### src/rtl/fft_bfly_stage_pkg.sv
// ---------------------------------------------------------------------------
// fft_bfly_stage_pkg : shared FFT word size, Q-format limits, complex packing
// Rev 1.0
// ---------------------------------------------------------------------------
`default_nettype none

package fft_bfly_stage_pkg;

  localparam int FFT_WORD = 16;
  localparam int FFT_MAXW = 32;

  typedef logic signed [FFT_MAXW-1:0]   qword_t;
  typedef logic        [2*FFT_MAXW-1:0] qpair_t;

  function automatic qword_t q_max(input int w);
    qword_t one = qword_t'(1);
    return (one <<< (w - 1)) - one;
  endfunction

  function automatic qword_t q_min(input int w);
    qword_t one = qword_t'(1);
    return -(one <<< (w - 1));
  endfunction

  // Components are packed {re, im}, each w bits wide; results are sign-extended.
  function automatic qword_t cplx_re(input qpair_t x, input int w);
    qword_t r = qword_t'(x >> w);
    return (r <<< (FFT_MAXW - w)) >>> (FFT_MAXW - w);
  endfunction

  function automatic qword_t cplx_im(input qpair_t x, input int w);
    qword_t r = qword_t'(x);
    return (r <<< (FFT_MAXW - w)) >>> (FFT_MAXW - w);
  endfunction

  function automatic qpair_t cplx_pack(input qword_t re, input qword_t im, input int w);
    qpair_t m = (qpair_t'(1) << w) - qpair_t'(1);
    return ((qpair_t'(re) & m) << w) | (qpair_t'(im) & m);
  endfunction

endpackage

`default_nettype wire

### src/rtl/fft_bfly_stage_if.sv
// ---------------------------------------------------------------------------
// fft_bfly_stage_if : butterfly stage operand / result bundle
// Rev 1.0
// ---------------------------------------------------------------------------
`default_nettype none

interface fft_bfly_stage_if
  import fft_bfly_stage_pkg::*;
#(
  parameter int WORD = FFT_WORD
) ();

  logic              in_valid;
  logic [2*WORD-1:0] a_in;
  logic [2*WORD-1:0] p_in;
  logic              ovf_clr;
  logic              out_valid;
  logic [2*WORD-1:0] y0;
  logic [2*WORD-1:0] y1;
  logic              out_last;
  logic              ovf;

  modport master (
    output in_valid, a_in, p_in, ovf_clr,
    input  out_valid, y0, y1, out_last, ovf
  );

  modport slave (
    input  in_valid, a_in, p_in, ovf_clr,
    output out_valid, y0, y1, out_last, ovf
  );

endinterface

`default_nettype wire

### src/rtl/fft_sat_addsub.sv
// ---------------------------------------------------------------------------
// fft_sat_addsub : one-component sum/difference, halved or saturated
// Rev 1.0
// ---------------------------------------------------------------------------
`default_nettype none

module fft_sat_addsub
  import fft_bfly_stage_pkg::*;
#(
  parameter int WORD  = FFT_WORD,
  parameter int SCALE = 1
) (
  input  logic signed [WORD-1:0] i_a,
  input  logic signed [WORD-1:0] i_b,
  output logic signed [WORD-1:0] o_sum,
  output logic signed [WORD-1:0] o_dif,
  output logic                   o_sat
);

  localparam logic signed [WORD-1:0] C_MAX = WORD'(q_max(WORD));
  localparam logic signed [WORD-1:0] C_MIN = WORD'(q_min(WORD));

  logic signed [WORD:0]   w_sum;
  logic signed [WORD:0]   w_dif;
  logic                   w_ovs;
  logic                   w_ovd;
  logic signed [WORD-1:0] w_sum_sat;
  logic signed [WORD-1:0] w_dif_sat;

  assign w_sum = {i_a[WORD-1], i_a} + {i_b[WORD-1], i_b};
  assign w_dif = {i_a[WORD-1], i_a} - {i_b[WORD-1], i_b};

  // Top two bits disagree exactly when the result leaves the WORD-bit range.
  assign w_ovs = w_sum[WORD] ^ w_sum[WORD-1];
  assign w_ovd = w_dif[WORD] ^ w_dif[WORD-1];

  assign w_sum_sat = w_ovs ? (w_sum[WORD] ? C_MIN : C_MAX) : w_sum[WORD-1:0];
  assign w_dif_sat = w_ovd ? (w_dif[WORD] ? C_MIN : C_MAX) : w_dif[WORD-1:0];

  assign o_sum = (SCALE != 0) ? w_sum[WORD:1] : w_sum_sat;
  assign o_dif = (SCALE != 0) ? w_dif[WORD:1] : w_dif_sat;
  assign o_sat = (SCALE == 0) && (w_ovs || w_ovd);

endmodule

`default_nettype wire

### src/rtl/fft_bfly_stage.sv
// ---------------------------------------------------------------------------
// fft_bfly_stage : radix-2 butterfly stage with frame marking and ovf flag
// Rev 1.0
// ---------------------------------------------------------------------------
`default_nettype none

module fft_bfly_stage
  import fft_bfly_stage_pkg::*;
#(
  parameter int WORD     = FFT_WORD,
  parameter int MULT_LAT = 2,
  parameter int POINTS   = 32,
  parameter int SCALE    = 1
) (
  input logic             clk,
  input logic             reset,
  fft_bfly_stage_if.slave bus
);

  localparam int            CW     = $clog2(POINTS / 2);
  localparam logic [CW-1:0] C_LAST = CW'(POINTS / 2 - 1);

  logic [MULT_LAT-1:0][2*WORD-1:0] r_a_dly;
  logic [MULT_LAT-1:0]             r_v_dly;

  // Top operand rides alongside the multiplier so it meets its product on p_in.
  always_ff @(posedge clk or posedge reset) begin
    if (reset) begin
      r_a_dly <= '0;
      r_v_dly <= '0;
    end else begin
      r_a_dly[0] <= bus.a_in;
      r_v_dly[0] <= bus.in_valid;
      for (int k = 1; k < MULT_LAT; k++) begin
        r_a_dly[k] <= r_a_dly[k-1];
        r_v_dly[k] <= r_v_dly[k-1];
      end
    end
  end

  logic [2*WORD-1:0]      w_a;
  logic                   w_v;
  logic signed [WORD-1:0] w_a_c [2];
  logic signed [WORD-1:0] w_p_c [2];
  logic signed [WORD-1:0] w_s_c [2];
  logic signed [WORD-1:0] w_d_c [2];
  logic [1:0]             w_sat;
  logic [2*WORD-1:0]      w_y0;
  logic [2*WORD-1:0]      w_y1;

  assign w_a = r_a_dly[MULT_LAT-1];
  assign w_v = r_v_dly[MULT_LAT-1];

  // Index 1 holds the real component, index 0 the imaginary one.
  assign w_a_c[1] = WORD'(cplx_re(qpair_t'(w_a), WORD));
  assign w_a_c[0] = WORD'(cplx_im(qpair_t'(w_a), WORD));
  assign w_p_c[1] = WORD'(cplx_re(qpair_t'(bus.p_in), WORD));
  assign w_p_c[0] = WORD'(cplx_im(qpair_t'(bus.p_in), WORD));

  for (genvar c = 0; c < 2; c++) begin : g_comp
    fft_sat_addsub #(
      .WORD  (WORD),
      .SCALE (SCALE)
    ) u_addsub (
      .i_a   (w_a_c[c]),
      .i_b   (w_p_c[c]),
      .o_sum (w_s_c[c]),
      .o_dif (w_d_c[c]),
      .o_sat (w_sat[c])
    );
  end

  assign w_y0 = (2*WORD)'(cplx_pack(qword_t'(w_s_c[1]), qword_t'(w_s_c[0]), WORD));
  assign w_y1 = (2*WORD)'(cplx_pack(qword_t'(w_d_c[1]), qword_t'(w_d_c[0]), WORD));

  logic [2*WORD-1:0] r_y0;
  logic [2*WORD-1:0] r_y1;
  logic              r_ov;
  logic              r_last;
  logic              r_ovf;
  logic [CW-1:0]     r_cnt;

  always_ff @(posedge clk or posedge reset) begin
    if (reset) begin
      r_y0   <= '0;
      r_y1   <= '0;
      r_ov   <= 1'b0;
      r_last <= 1'b0;
      r_ovf  <= 1'b0;
      r_cnt  <= '0;
    end else begin
      r_ov   <= w_v;
      r_last <= w_v && (r_cnt == C_LAST);
      if (w_v) begin
        r_y0  <= w_y0;
        r_y1  <= w_y1;
        r_cnt <= (r_cnt == C_LAST) ? '0 : r_cnt + 1'b1;
      end
      // A fresh saturation outranks a simultaneous clear.
      if (w_v && (|w_sat)) begin
        r_ovf <= 1'b1;
      end else if (bus.ovf_clr) begin
        r_ovf <= 1'b0;
      end
    end
  end

  assign bus.out_valid = r_ov;
  assign bus.y0        = r_y0;
  assign bus.y1        = r_y1;
  assign bus.out_last  = r_last;
  assign bus.ovf       = r_ovf;

endmodule

`default_nettype wire

### src/flat_wrapper.sv
// flat-port wrapper written by rule: the top's interface ports become plain ports
module fft_bfly_stage_flat import fft_bfly_stage_pkg::*;
#(
  parameter int WORD     = FFT_WORD,
  parameter int MULT_LAT = 2,
  parameter int POINTS   = 32,
  parameter int SCALE    = 1
)
  (clk, reset, bus_in_valid, bus_a_in, bus_p_in, bus_ovf_clr, bus_out_valid, bus_y0, bus_y1, bus_out_last, bus_ovf);
  fft_bfly_stage_if #(.WORD(WORD)) bus_i ();
  input logic clk;
  input logic reset;
  input wire logic [$bits(bus_i.in_valid)-1:0] bus_in_valid;
  input wire logic [$bits(bus_i.a_in)-1:0] bus_a_in;
  input wire logic [$bits(bus_i.p_in)-1:0] bus_p_in;
  input wire logic [$bits(bus_i.ovf_clr)-1:0] bus_ovf_clr;
  output wire logic [$bits(bus_i.out_valid)-1:0] bus_out_valid;
  output wire logic [$bits(bus_i.y0)-1:0] bus_y0;
  output wire logic [$bits(bus_i.y1)-1:0] bus_y1;
  output wire logic [$bits(bus_i.out_last)-1:0] bus_out_last;
  output wire logic [$bits(bus_i.ovf)-1:0] bus_ovf;
  assign bus_i.in_valid = bus_in_valid;
  assign bus_i.a_in = bus_a_in;
  assign bus_i.p_in = bus_p_in;
  assign bus_i.ovf_clr = bus_ovf_clr;
  assign bus_out_valid = bus_i.out_valid;
  assign bus_y0 = bus_i.y0;
  assign bus_y1 = bus_i.y1;
  assign bus_out_last = bus_i.out_last;
  assign bus_ovf = bus_i.ovf;
  fft_bfly_stage #(.WORD(WORD), .MULT_LAT(MULT_LAT), .POINTS(POINTS), .SCALE(SCALE)) u_core (.clk(clk), .reset(reset), .bus(bus_i));
endmodule
### config.mk
export PLATFORM = asap7
export DESIGN_NAME = fft_bfly_stage_flat
export DESIGN_NICKNAME = d
export VERILOG_FILES = /design/src/rtl/fft_bfly_stage_pkg.sv /design/src/rtl/fft_bfly_stage_if.sv /design/src/rtl/fft_sat_addsub.sv /design/src/rtl/fft_bfly_stage.sv /design/src/flat_wrapper.sv
export SDC_FILE = /design/constraint.sdc
export NUM_CORES = 1
export LEC_CHECK = 0
export ABC_AREA = 1
export BUFFER_PORTS_ARGS = -buffer_cell BUFx2_ASAP7_75t_R
export CORE_MARGIN = 1
export CORE_UTILIZATION = 44
export CORNER = BC
export DETAILED_ROUTE_END_ITERATION = 10
export PLACE_DENSITY = 0.65
export SETUP_SLACK_MARGIN = 5.0
export SKIP_CTS_REPAIR_TIMING = 1
export SYNTH_ARGS = -nofsm -noshare
export SYNTH_HDL_FRONTEND = slang
export SYNTH_HIERARCHICAL = 1
export SYNTH_MINIMUM_KEEP_SIZE = 0
export SYNTH_SLANG_ARGS = --single-unit
### constraint.sdc
# times in ps, capacitances in fF
create_clock -name clk -period 520 [get_ports clk]
set_clock_uncertainty 15 [all_clocks]
set_input_delay 104 -clock clk [delete_from_list [all_inputs] [get_ports clk]]
set_output_delay 104 -clock clk [all_outputs]
set_load 10 [all_outputs]
# After elaboration in Yosys (flattened, before gate mapping)
# Index checks and enable logic that the tools add are counted.
dict set report totals {
  regBits 136
  inputBits 68
  out_inout_bits 67
  elab_cells 18
}
dict set report op_classes {
  addsub 5
  n_eq_ne 1
  n_mux 1
  bitwise_logic 2
  n_reduce_logical 1
}
# op n
set ops {}
lappend ops {{$or 32x16->32} 2}
lappend ops {{$add 16x16->17} 2}
lappend ops {{$sub 16x16->17} 2}
lappend ops {{$add 4x1->4 const B} 1}
lappend ops {{$eq 4x4->1 const B} 1}
lappend ops {{$mux 4} 1}
lappend ops {{$logic_and 1x1->1} 1}

# Depth between registers and ports, before layout
# Gate-level depths: netlist of run 1.
dict set report depth {
  word_depth 2
  ltp_mapped 14
  mapped_depth_nobuf 13
}

# Cells and area by module
# The synthesis of run 1 kept the hierarchy.
# module instances cells_each area_each_um2 seq_area_each_um2
set modules_own_cells {}
lappend modules_own_cells {fft_bfly_stage 1 429 73.046 51.934}
lappend modules_own_cells {{fft_sat_addsub (u_core.g_comp[0].u_addsub)} 1 295 29.729 0.000}
lappend modules_own_cells {{fft_sat_addsub (u_core.g_comp[1].u_addsub)} 1 287 29.043 0.000}

# Worst setup path after synthesis of run 1
# No wires, ideal clock.
dict set report synth_timing {
  path_kind {input to register}
  startpoint {in bus_p_in[21]}
  endpoint {reg u_core.r_y1[30] (netlist: u_core/bus.y1[30])}
  setup_time_ps 14.7
  arrival_ps 266.5
  t_required_ps 490.3
  slack_ps 223.9
  cell_stages 11
  n_path_buf 0
  path_cell_list {XOR2x2 > NOR2x2 > INVx3 > NOR2x1 > NAND2x1 > AOI21x1 > NOR2x2 > INVx1 > AOI21x1 > FAx1 > AO21x2}
}
# element line
set synth_lines {}
lappend synth_lines {{start: declaration} flat_wrapper.sv:15} ;# input wire logic [$bits(bus_i.p_in)-1:0] bus_p_in;
lappend synth_lines {{end signal: assignment} fft_bfly_stage.sv:96} ;# r_y1 <= w_y1;
lappend synth_lines {{end: declaration} fft_bfly_stage.sv:77} ;# logic [2*WORD-1:0] r_y1;

==> results of run 1 <==
[sequential cells by signal, summed over array words and instances, names as in the netlist]
register              count
u_core/r_v_dly            2
u_core/bus.out_valid      1
u_core/bus.y1            32
u_core/r_cnt              4
u_core/bus.out_last       1
u_core/w_a               32
u_core/bus.ovf            1
u_core/bus.y0            32
u_core/r_a_dly           32
[synthesized netlist by cell type (all sizes together)]
cell type	number
INV	265
NOR2	149
DFFASRHQN	137
NAND2	86
AO21	70
XOR2	70
OAI21	59
AOI21	58
AND2	24
XNOR2	24
BUF	18
OA21	13
MAJ	11
FA	8
NAND3	5
OR2	3
AND3	2
OAI22	2
TIELO	2
AND4	1
AO22	1
NOR3	1
OR4	1
TIEHI	1
[metrics by stage]
step           utilization [%]  setup WS [ps]  cells
2_1_floorplan                -          145.4   1147
3_3_place_gp             50.77          196.4   1392
3_5_place_dp             50.77          193.9   1392
4_1_cts                  52.55          243.7   1424
5_1_grt                  52.66          236.9   1425
6_report                 52.66          244.6   1425
[final cells by class]
type,instances,area (sq um)
well taps,126,3.674
flip-flops and latches,137,51.93
clock buffers,21,3.980
fillers,1660,139.1
multi-input cells,588,65.58
clock inverters,11,1.254
tie cells,139,6.080
repair buffers,138,10.41
inverters,265,11.88
[cells in the final DEF, fill, tap and decap left out, types with 2 or more instances in the layout]
| cell | count |
|---|---|
| XNOR2x2 | 19 |
| OA21x2 | 13 |
| XOR2x2 | 64 |
| TIELOx1 | 2 |
| INVx3 | 8 |
| DFFASRHQNx1 | 137 |
| BUFx10 | 16 |
| AO21x1 | 40 |
| BUFx12 | 2 |
| OAI21x1 | 59 |
| INVx1 | 250 |
| NAND3x1 | 5 |
| AO21x2 | 30 |
| NAND2x2 | 10 |
| BUFx3 | 2 |
| AND2x2 | 24 |
| NOR2x2 | 6 |
| XNOR2x1 | 5 |
| OR2x2 | 3 |
| INVx2 | 10 |
| AOI21x1 | 58 |
| XOR2x1 | 6 |
| TIEHIx1 | 137 |
| OAI22x1 | 2 |
| NAND2x1 | 76 |
| MAJx2 | 11 |
| FAx1 | 8 |
| INVx5 | 7 |
| NOR2x1 | 143 |
| BUFx2 | 136 |
[path summary, 6_finish.rpt]
check                           cells after the start  slack [ps]                            end
worst min-delay path                                1          14       u_core/w_a[22]$_DFF_PP0_
worst max-delay path                               11         245  u_core/bus.y0[30]$_DFFE_PP0P_
min in group asynchronous                           2          39   u_core/r_a_dly[28]$_DFF_PP0_
worst max register to register                     11         245  u_core/bus.y0[30]$_DFFE_PP0P_
max in group asynchronous                           4         343        u_core/w_a[6]$_DFF_PP0_
worst min register to register                      1          14       u_core/w_a[22]$_DFF_PP0_
[report_power, final]
part,leakage (nW),switching [W],total (W),internal (W)
Combinational,56.7,0.000346,0.000551,0.000205
Clock,4.56,0.000176,0.000402,0.000227
Sequential,16.1,0.0000374,0.000430,0.000393
[metal layers]
layer,up-vias,track usage [%]
M6,0,0
M5,0,2.347
M3,305,16.68
M7,-,0
M2,4518,17.41
M1,3366,-
M4,92,3.075
[worst max-delay path: cells and delay by family (launching register included)]
kind,cells,cell delay [ps]
buffers and inverters,3,51
adders and majority gates,1,33
DFF,1,42
AOI/OAI and AO/OA,5,74
xor gates and xnor gates,1,35
and+or+nand+nor,1,7
[cells by family (layout without fill, tap and decap cells)]
| logic type | Yosys count | count (layout) | synth area share [%] |
|---|---|---|---|
| adders and majority gates | 19 | 19 | 2.334 |
| other | 3 | 139 | 0.09955 |
| buffers and inverters | 283 | 435 | 10.75 |
| xor gates and xnor gates | 94 | 94 | 11.56 |
| DFF | 137 | 137 | 39.40 |
| AOI/OAI and AO/OA | 203 | 203 | 16.66 |
| and+or+nand+nor | 272 | 272 | 19.20 |
==> impl_results.md, run 1 <==
* Nature of the critical path startpoint: flop
* Critical Path AT at 307 ps
* Crit path cell chain: INVx1 > XOR2x2 > NAND2x1 > AOI21x1 > INVx1 > OAI21x1 > AOI21x1 > OAI21x1 > FAx1 > INVx1 > AO21x1
* Tcrit/Tclk final at between 50 and 60%
* WL M3 at ~1200 microns
* Inserted Clock Buffers at 17
* CP endpoint kind: flop
* Initial Util at 44.85%
* Vias in the first global route at roughly 8,000
* Critical path required time at 552 ps
* CP startpoint: u_core/w_a[17]$_DFF_PP0_
* Post-route cell area at roughly 150 sq um
* Min Tclk post-route at between 200 and 300 ps
* Initial DRC count at ~120
* Vias per cell at 5.811
* Most used cell, CP: INVx1
* Finish-stage setup viols at 0
* Die width at between 15 and 20 microns
* CP max stage delay at around 42 ps
* M4 routed WL at approximately 170 microns
* Number of remaining DRC errors at 0
* Max clock buf depth at 2
* Total power at around 0.0014 W
* Unrepaired setup endpoints after global routing: false
* Worst Max-Slew Pin Slew at 207.2 ps
* Layout Nets at ~1,400
* Min-Delay Path Class: reg -> reg
* Die H at 19.31 microns
* Pin count of the biggest net entering global routing at 93
* Fmax at about 3.6 GHz
* CP max stage cell: DFFASRHQNx1
* Top sig layer: M5
* Initial DRT Pass Iterations at 3
* Register area share after synthesis at between 30% and 40%
* Cells after synthesis at roughly 1,000
* Clock sink count at 137
* First-pass GRT wire length at between 3000 and 4000 microns
* Critical Setup Path Class: reg -> reg
* Yosys reg bits at approximately 140
* Synth top area share at between 30% and 40%
* Syn Area/Cell at roughly 0.13 sq um
* Final Hold Vio Count at 0
* HPWL Detailed at 1911 microns
* Worst skew pair latency at 63 ps
* # rows at 63
* WHS at roughly 14 ps
* GP Congestion at 0.5660
* Count of cell types in the netlist at 35
* CORE AREA at 293.9 sq um
* Post-route ant nets at 0
* IO Port Bufs at approximately 130
* Post-place instance area at 149.2 sq um
* Synth Warn # at 35
* Vias at between 8,000 and 9,000
* Ant diodes at 0
* CP Max Fanout at 6
* Layout cell share with drive strength beyond 1 at 28.18%
* Min-delay src: u_core/r_a_dly[22]$_DFF_PP0_
* Largest area contributor in the netlist: DFFASRHQNx1
* Synth area leaders: DFFASRHQNx1 (39%), NOR2x1 (9.5%), INVx1 (8.3%), XOR2x2 (7.8%), OAI21x1 (5.2%)
* Wl on M2 at 888 microns
* Clock Root Buffer: BUFx4
* Routed WL at 2329 microns
* VDD IR-drop max at 3086 uV
* TritonCTS clock tree: built
* H-tree levels at 4
* All-Layer GR Usage at 8.073%
* GR Overflow Total at 0
* Cell Pwr Density at between 8000 and 9000 nW/um^2
* Fin. max-slew vios at 0
* Synth-to-Final Area Change at 17.43%
* Normalized max-slew margin at 35.26%
* Leakage at approximately 77 nW
* Setup TNS at 0 ps
* RR Startpoint: u_core/w_a[17]$_DFF_PP0_
* Post-Syn Area at 131.8 sq um
* I/O Pins at 135
* Status: complete, no violations
* Die ar. at about 370 sq um
* Max_cap viols at 0
* WL per Instance at between 1.5 and 2 microns
* Clock-pin transition on the worst setup and hold timing paths at ~13 ps
No activity file was read; power rests on OpenSTA's default activity.
==> inputs of run 2 (changes only) <==
- PLACE_DENSITY: 0.65 -> 0.68
- clock period: 520 -> 238 ps (I/O delays scaled with it)
==> run 2 against run 1 <==
Against the previous run: the flow now finishes with violations (negative setup slack); clock power up 120%; sequential power increased by 120%; fmax grew 14%.
==> impl_results.md, run 2 (synthesis gave the netlist of run 1 again) <==
* Die width at about 19 microns
* Critical Path AT at about 280 ps
* Pre-CTS WS at -18.72 ps
* Status: finished with violations
* M4 usage at under 10%
* GR Overflow Total at 0
* Synth-to-Final Area Change at 36.69%
* Vias in the first global route at approximately 8,900
* Crit. path cell count at 12
* Clock-pin transition on the worst setup and hold timing paths at about 13 ps
* Initial DRC count at 155
* Fin. max-slew vios at 0
* Clock Root Buffer: BUFx4
* Most common cell after layout, fill and taps aside: BUFx2
* Final Hold Vio Count at 0
* Ant diodes at 0
* Failing checks: negative setup slack
* I/O Pins at 135
* Layout Nets at between 1,500 and 2,000
* Vias per cell at 5.595
* CP endpoint kind: flop
* Critical Setup Path Class: reg -> reg
* Die ar. at 372.8 sq um
* Finish-stage setup viols at 2
* Min Tclk post-route at 241.9 ps
* CP max stage delay at 43 ps
* Buf/Inv on CP at 3
* FF-to-FF path depth at 12
* Grt M3 use at approximately 18%
* Final Core Density at around three fifths
* Crit path cell chain: INVx2 > XOR2x2 > NOR2x2 > INVx3 > NOR2x2 > NAND2x1 > AOI21x1 > NOR2x2 > INVx2 > AOI21x1 > FAx1 > AO21x2
* Min-Delay Path Class: in -> reg
* Most used cell, CP: NOR2x2
* All-Layer GR Usage at under 10%
* Initial Util at 44.85%
* Hold path depth at 4
* Fmax at slightly above 4 GHz
* IO Port Bufs at between 100 and 150
* Unrepaired setup endpoints after global routing: true
* Normalized max-slew margin at a little under three fifths
* Setup ws final at -3.870 ps
* Filler cells at between 1,500 and 2,000
* Max clock buf depth at 2
* TritonCTS clock tree: built
* H-tree levels at 4
* M2 Usage GRT at roughly 20%
* Inserted Clock Buffers at 17
* CORE AREA at ~300 sq um
* Vias at just under 10,000
* Max_cap viols at 0
* HPWL Detailed at roughly 2100 microns
* WL per Instance at approximately 1.5 microns
* Pin count of the biggest net entering global routing at 54
* Initial DRT Pass Iterations at 3
* GP Congestion at between 0.5 and 0.6
* CP Max Fanout at 4
* VDD IR-drop max at between 7000 and 8000 uV
* Most Crowded Layer GR: M2
* Die H at just under 20 microns
* Nature of the critical path startpoint: flop
* Number of remaining DRC errors at 0
* Post-route ant nets at 0
* Leakage at ~96 nW
* Worst skew pair latency at around 64 ps
* Tcrit/Tclk final at 101.6%
* First-pass GRT wire length at between 4000 and 5000 microns
* Cell Pwr Density at ~18,000 nW/um^2
* Total power at 0.003228 W
* Most frequent cells in the layout: BUFx2 (262), INVx1 (229), BUFx3 (165)
* Sequential cell area at 51.93 sq um
* Layout cell share with drive strength beyond 1 at 43.55%
* Post-route cell area at around 180 sq um
* Clock sink count at 137
* Post-place instance area at 163.9 sq um
* # rows at 63
* Routed WL at roughly 2700 microns
* Critical path required time at between 200 and 300 ps
* Worst Max-Slew Pin Slew at between 100 and 150 ps
* Area of the multi-input gates at between 60 and 70 sq um
* CP max stage cell: DFFASRHQNx1
* Top delay family on crit path: flip-flops
==> run 2: metrics by stage <==
step,instances,setup TNS [ps],hold slack [ps]
after floorplan,1147,-6.731,15.83
after global placement,1551,-86.87,15.90
after detailed placement,1551,-120.8,16.11
after CTS,1583,-41.31,-37.59
after global routing,1724,-77.63,0.09207
final,1724,-7.732,3.549
==> run 2: final timing paths <==
path / start / end / slack (ps)
setup / recovery: u_core/w_a[22]$_DFF_PP0_ / u_core/bus.y1[30]$_DFFE_PP0P_ / -4
hold / removal: bus_a_in[28] / u_core/r_a_dly[28]$_DFF_PP0_ / 4
setup reg to reg: u_core/w_a[22]$_DFF_PP0_ / u_core/bus.y1[30]$_DFFE_PP0P_ / -4
hold reg to reg: u_core/r_a_dly[18]$_DFF_PP0_ / u_core/w_a[18]$_DFF_PP0_ / 14
max in group asynchronous: reset / u_core/w_a[0]$_DFF_PP0_ / 132
min in group asynchronous: reset / u_core/bus.y0[17]$_DFFE_PP0P_ / 7
==> run 2: layout make-up <==
cell class                 instances  share of cell area, %
timing repair buffer             437                  19.46
clock buffer                      21                  2.233
tap                              126                  2.039
inverter                         265                  6.765
tie                              139                  3.374
clock inverter                    11                 0.5745
sequential                       137                  28.82
multi-input combinational        588                  36.73
==> run 2: routing by layer <==
| layer | wire length, microns | up-vias |
|---|---|---|
| M5 | 86 | 0 |
| M4 | 212 | 91 |
| M3 | 1351 | 402 |
| M7 | 0 | - |
| M2 | 1008 | 5189 |
| M1 | - | 3963 |
| M6 | 0 | 0 |
==> run 2: tightest hold or removal path, cell delays in order <==
cell	delay, ps
BUFx2	10
BUFx2	12
BUFx2	12
BUFx2	12
==> run 2: power breakdown <==
part	switching, W	internal, W	leakage (nW)
Combinational	0.000808	0.000592	75.8
Clock	0.000384	0.000498	4.58
Sequential	0.0000868	0.000859	16.1
==> inputs of run 3 (changes only) <==
- PLACE_DENSITY: 0.68 -> 0.65
- clock period: 238 -> 290 ps (I/O delays scaled with it)
==> run 3 against run 2 <==
Against the previous run: the run now ends clean; combinational power fell by 27%; sequential power fell by 18%; non-clock buffer count fell by 191; register-to-register slack improved by 26 ps; setup slack improved by 26 ps; routed wire length fell by 9.0%; clock-buffer cell count fell by 1; final area fell by 9.6%; largest cell class unchanged; die area did not move; clock power fell by 19%.
==> impl_results.md, run 3 (synthesis gave the netlist of run 1 again) <==
* Status: complete, no violations
* RR Startpoint: u_core/w_a[25]$_DFF_PP0_
* Normalized max-slew margin at 42.26%
* Max_cap viols at 0
* Clock-pin transition on the worst setup and hold timing paths at about 13 ps
* Worst skew pair latency at around 64 ps
* Vias at approximately 8,700
* P_int at about 0.0015 W
* Net Sw Power at about 0.0010 W
* Critical path required time at 323 ps
* Most used cell, CP: INVx1
* Most Crowded Layer GR: M2
* Top delay family on crit path: buffers and inverters
* Reg2reg end: u_core/bus.y1[30]$_DFFE_PP0P_
* Initial Util at ~45%
* Clock power frac at 28.4%
* H-tree levels at 4
* Layout cell share with drive strength beyond 1 at 33.69%
* Synth-to-Final Area Change at 23.55%
* HPWL Detailed at slightly below 2000 microns
* Pre-CTS WS at approximately 6.6 ps
* Area of the multi-input gates at 65.58 sq um
* CP startpoint: u_core/w_a[25]$_DFF_PP0_
* Post-route ant nets at 0
* Pin count of the biggest net entering global routing at 67
* GP Congestion at 0.5565
* Critical Path AT at about 300 ps
* Critical Setup Path Class: reg -> reg
* First-pass GRT wire length at ~3900 microns
* Vias per cell at between 5 and 6
* CP max stage cell: DFFASRHQNx1
* Crit path cell chain: INVx1 > XOR2x2 > INVx2 > NAND2x2 > NOR2x1 > INVx1 > AOI21x1 > NOR2x2 > INVx1 > AOI21x1 > FAx1 > AO21x2
* Reg-to-reg setup timing slack at 22 ps
* Clock sink count at around 140
* Combinational share of power at between 40% and 50%
* All-Layer GR Usage at 8.218%
* CORE AREA at approximately 290 sq um
* # rows at 63
* Vias in the first global route at 8,104
* CP endpoint: u_core/bus.y1[30]$_DFFE_PP0P_
* Share of total power in sequential cells at roughly 30%
* Finish-stage setup viols at 0
* Final Hold Vio Count at 0
* CP endpoint kind: flop
* Unrepaired setup endpoints after global routing: false
* Number of remaining DRC errors at 0
* Sequential cell area at approximately 52 sq um
* Layout Nets at roughly 1,500
* Most frequent cells in the layout: INVx1 (250), BUFx2 (236), NOR2x1 (143)
* VDD IR-drop max at around 6000 uV
* CP max stage delay at around 41 ps
* Initial DRC count at 161
* Setup ws final at around 22 ps
* Die width at around 19 microns
* Min-Delay Path Class: in -> async
* Routed WL at around 2400 microns
* Nature of the critical path startpoint: flop
* Filler cells at about 1,600
* Worst Max-Slew Pin Slew at between 150 and 200 ps
* WL per Instance at ~1.6 microns
* Tcrit/Tclk final at just over 90%
* Max clock buf depth at 2
* I/O Pins at approximately 140
* Total power at between 0.002 and 0.003 W
* Die ar. at 372.8 sq um
* Sw Ratio at around two fifths
* Clock Root Buffer: BUFx4
* Fmax at between 3 and 4 GHz
* Die H at a little under 20 microns
* Most common cell after layout, fill and taps aside: INVx1
* M2 Usage GRT at 17.63%
* Min Tclk post-route at roughly 270 ps
* FF-to-FF path depth at 12
* Cell Pwr Density at about 15,000 nW/um^2
* Grt M3 use at approximately 17%
* Buf/Inv on CP at 4
* Inserted Clock Buffers at 17
* Ant diodes at 0
* M4 usage at under 10%
* Crit. path cell count at 12
* Fin. max-slew vios at 0
* Leakage at 82.28 nW
* TritonCTS clock tree: built
* CP Max Fanout at 5
* IO Port Bufs at ~130
* WHS at 1.004 ps
* GR Overflow Total at 0
* Initial DRT Pass Iterations at 4
* Setup TNS at 0 ps
[run 3: cell types whose count changed in the layout (fill, tap and decap cells not counted), sizes merged]
cell	change
CKINVDC	+1
BUF	-192
[run 3: tightest hold or removal path, stage by stage]
cell and delay [ps]:
BUFx2 11, BUFx2 14, INVx3 24
[run 3: cell type report]
class                   instances  share of cell area, %
clock buffers                  20                  2.363
clock inverters                12                 0.7968
inverters                     265                  7.296
multi-input cells             588                  40.27
flip-flops and latches        137                  31.89
well taps                     126                  2.256
tie cells                     139                  3.733
repair buffers                246                  11.40
[run 3: stage by stage]
step                cell area (sq um)  cells  utilization (%)
finish                          162.9   1533            55.41
floorplan                       137.8   1147                -
global route                    162.9   1533            55.41
global placement                150.3   1400            51.15
detailed placement              150.3   1400            51.15
CTS                             155.5   1432            52.90
[run 3: how the worst min path moves through the flow]
stage / from / to / slack (ps) / depth (start not counted)
finish: reset / u_core/bus.y1[16]$_DFFE_PP0P_ / 1 / 3
global route: bus_ovf_clr / u_core/bus.ovf$_DFFE_PP0P_ / 3 / 4
CTS: bus_a_in[10] / u_core/r_a_dly[10]$_DFF_PP0_ / -26 / 1
detailed placement: u_core/r_a_dly[25]$_DFF_PP0_ / u_core/w_a[25]$_DFF_PP0_ / 16 / 1
global placement: u_core/r_a_dly[0]$_DFF_PP0_ / u_core/w_a[0]$_DFF_PP0_ / 16 / 1
floorplan: u_core/r_v_dly[0]$_DFF_PP0_ / u_core/r_v_dly[1]$_DFF_PP0_ / 16 / 1
[run 3: power by group through the flow]
stage | Sequential [W] | Combinational, W | Clock, W
final | 0.000773 | 0.00102 | 0.000713
after global placement | 0.000785 | 0.000994 | 0
after CTS | 0.000775 | 0.000999 | 0.000726
after detailed placement | 0.000786 | 0.000997 | 0
after global routing | 0.000779 | 0.00107 | 0.000749
after floorplan | 0.000780 | 0.000836 | 0
[run 3: layer usage]
layer	vias to the layer above	wire length [microns]
M7	-	0
M6	0	0
M5	0	82
M4	89	183
M3	348	1249
M2	4704	905
M1	3581	-
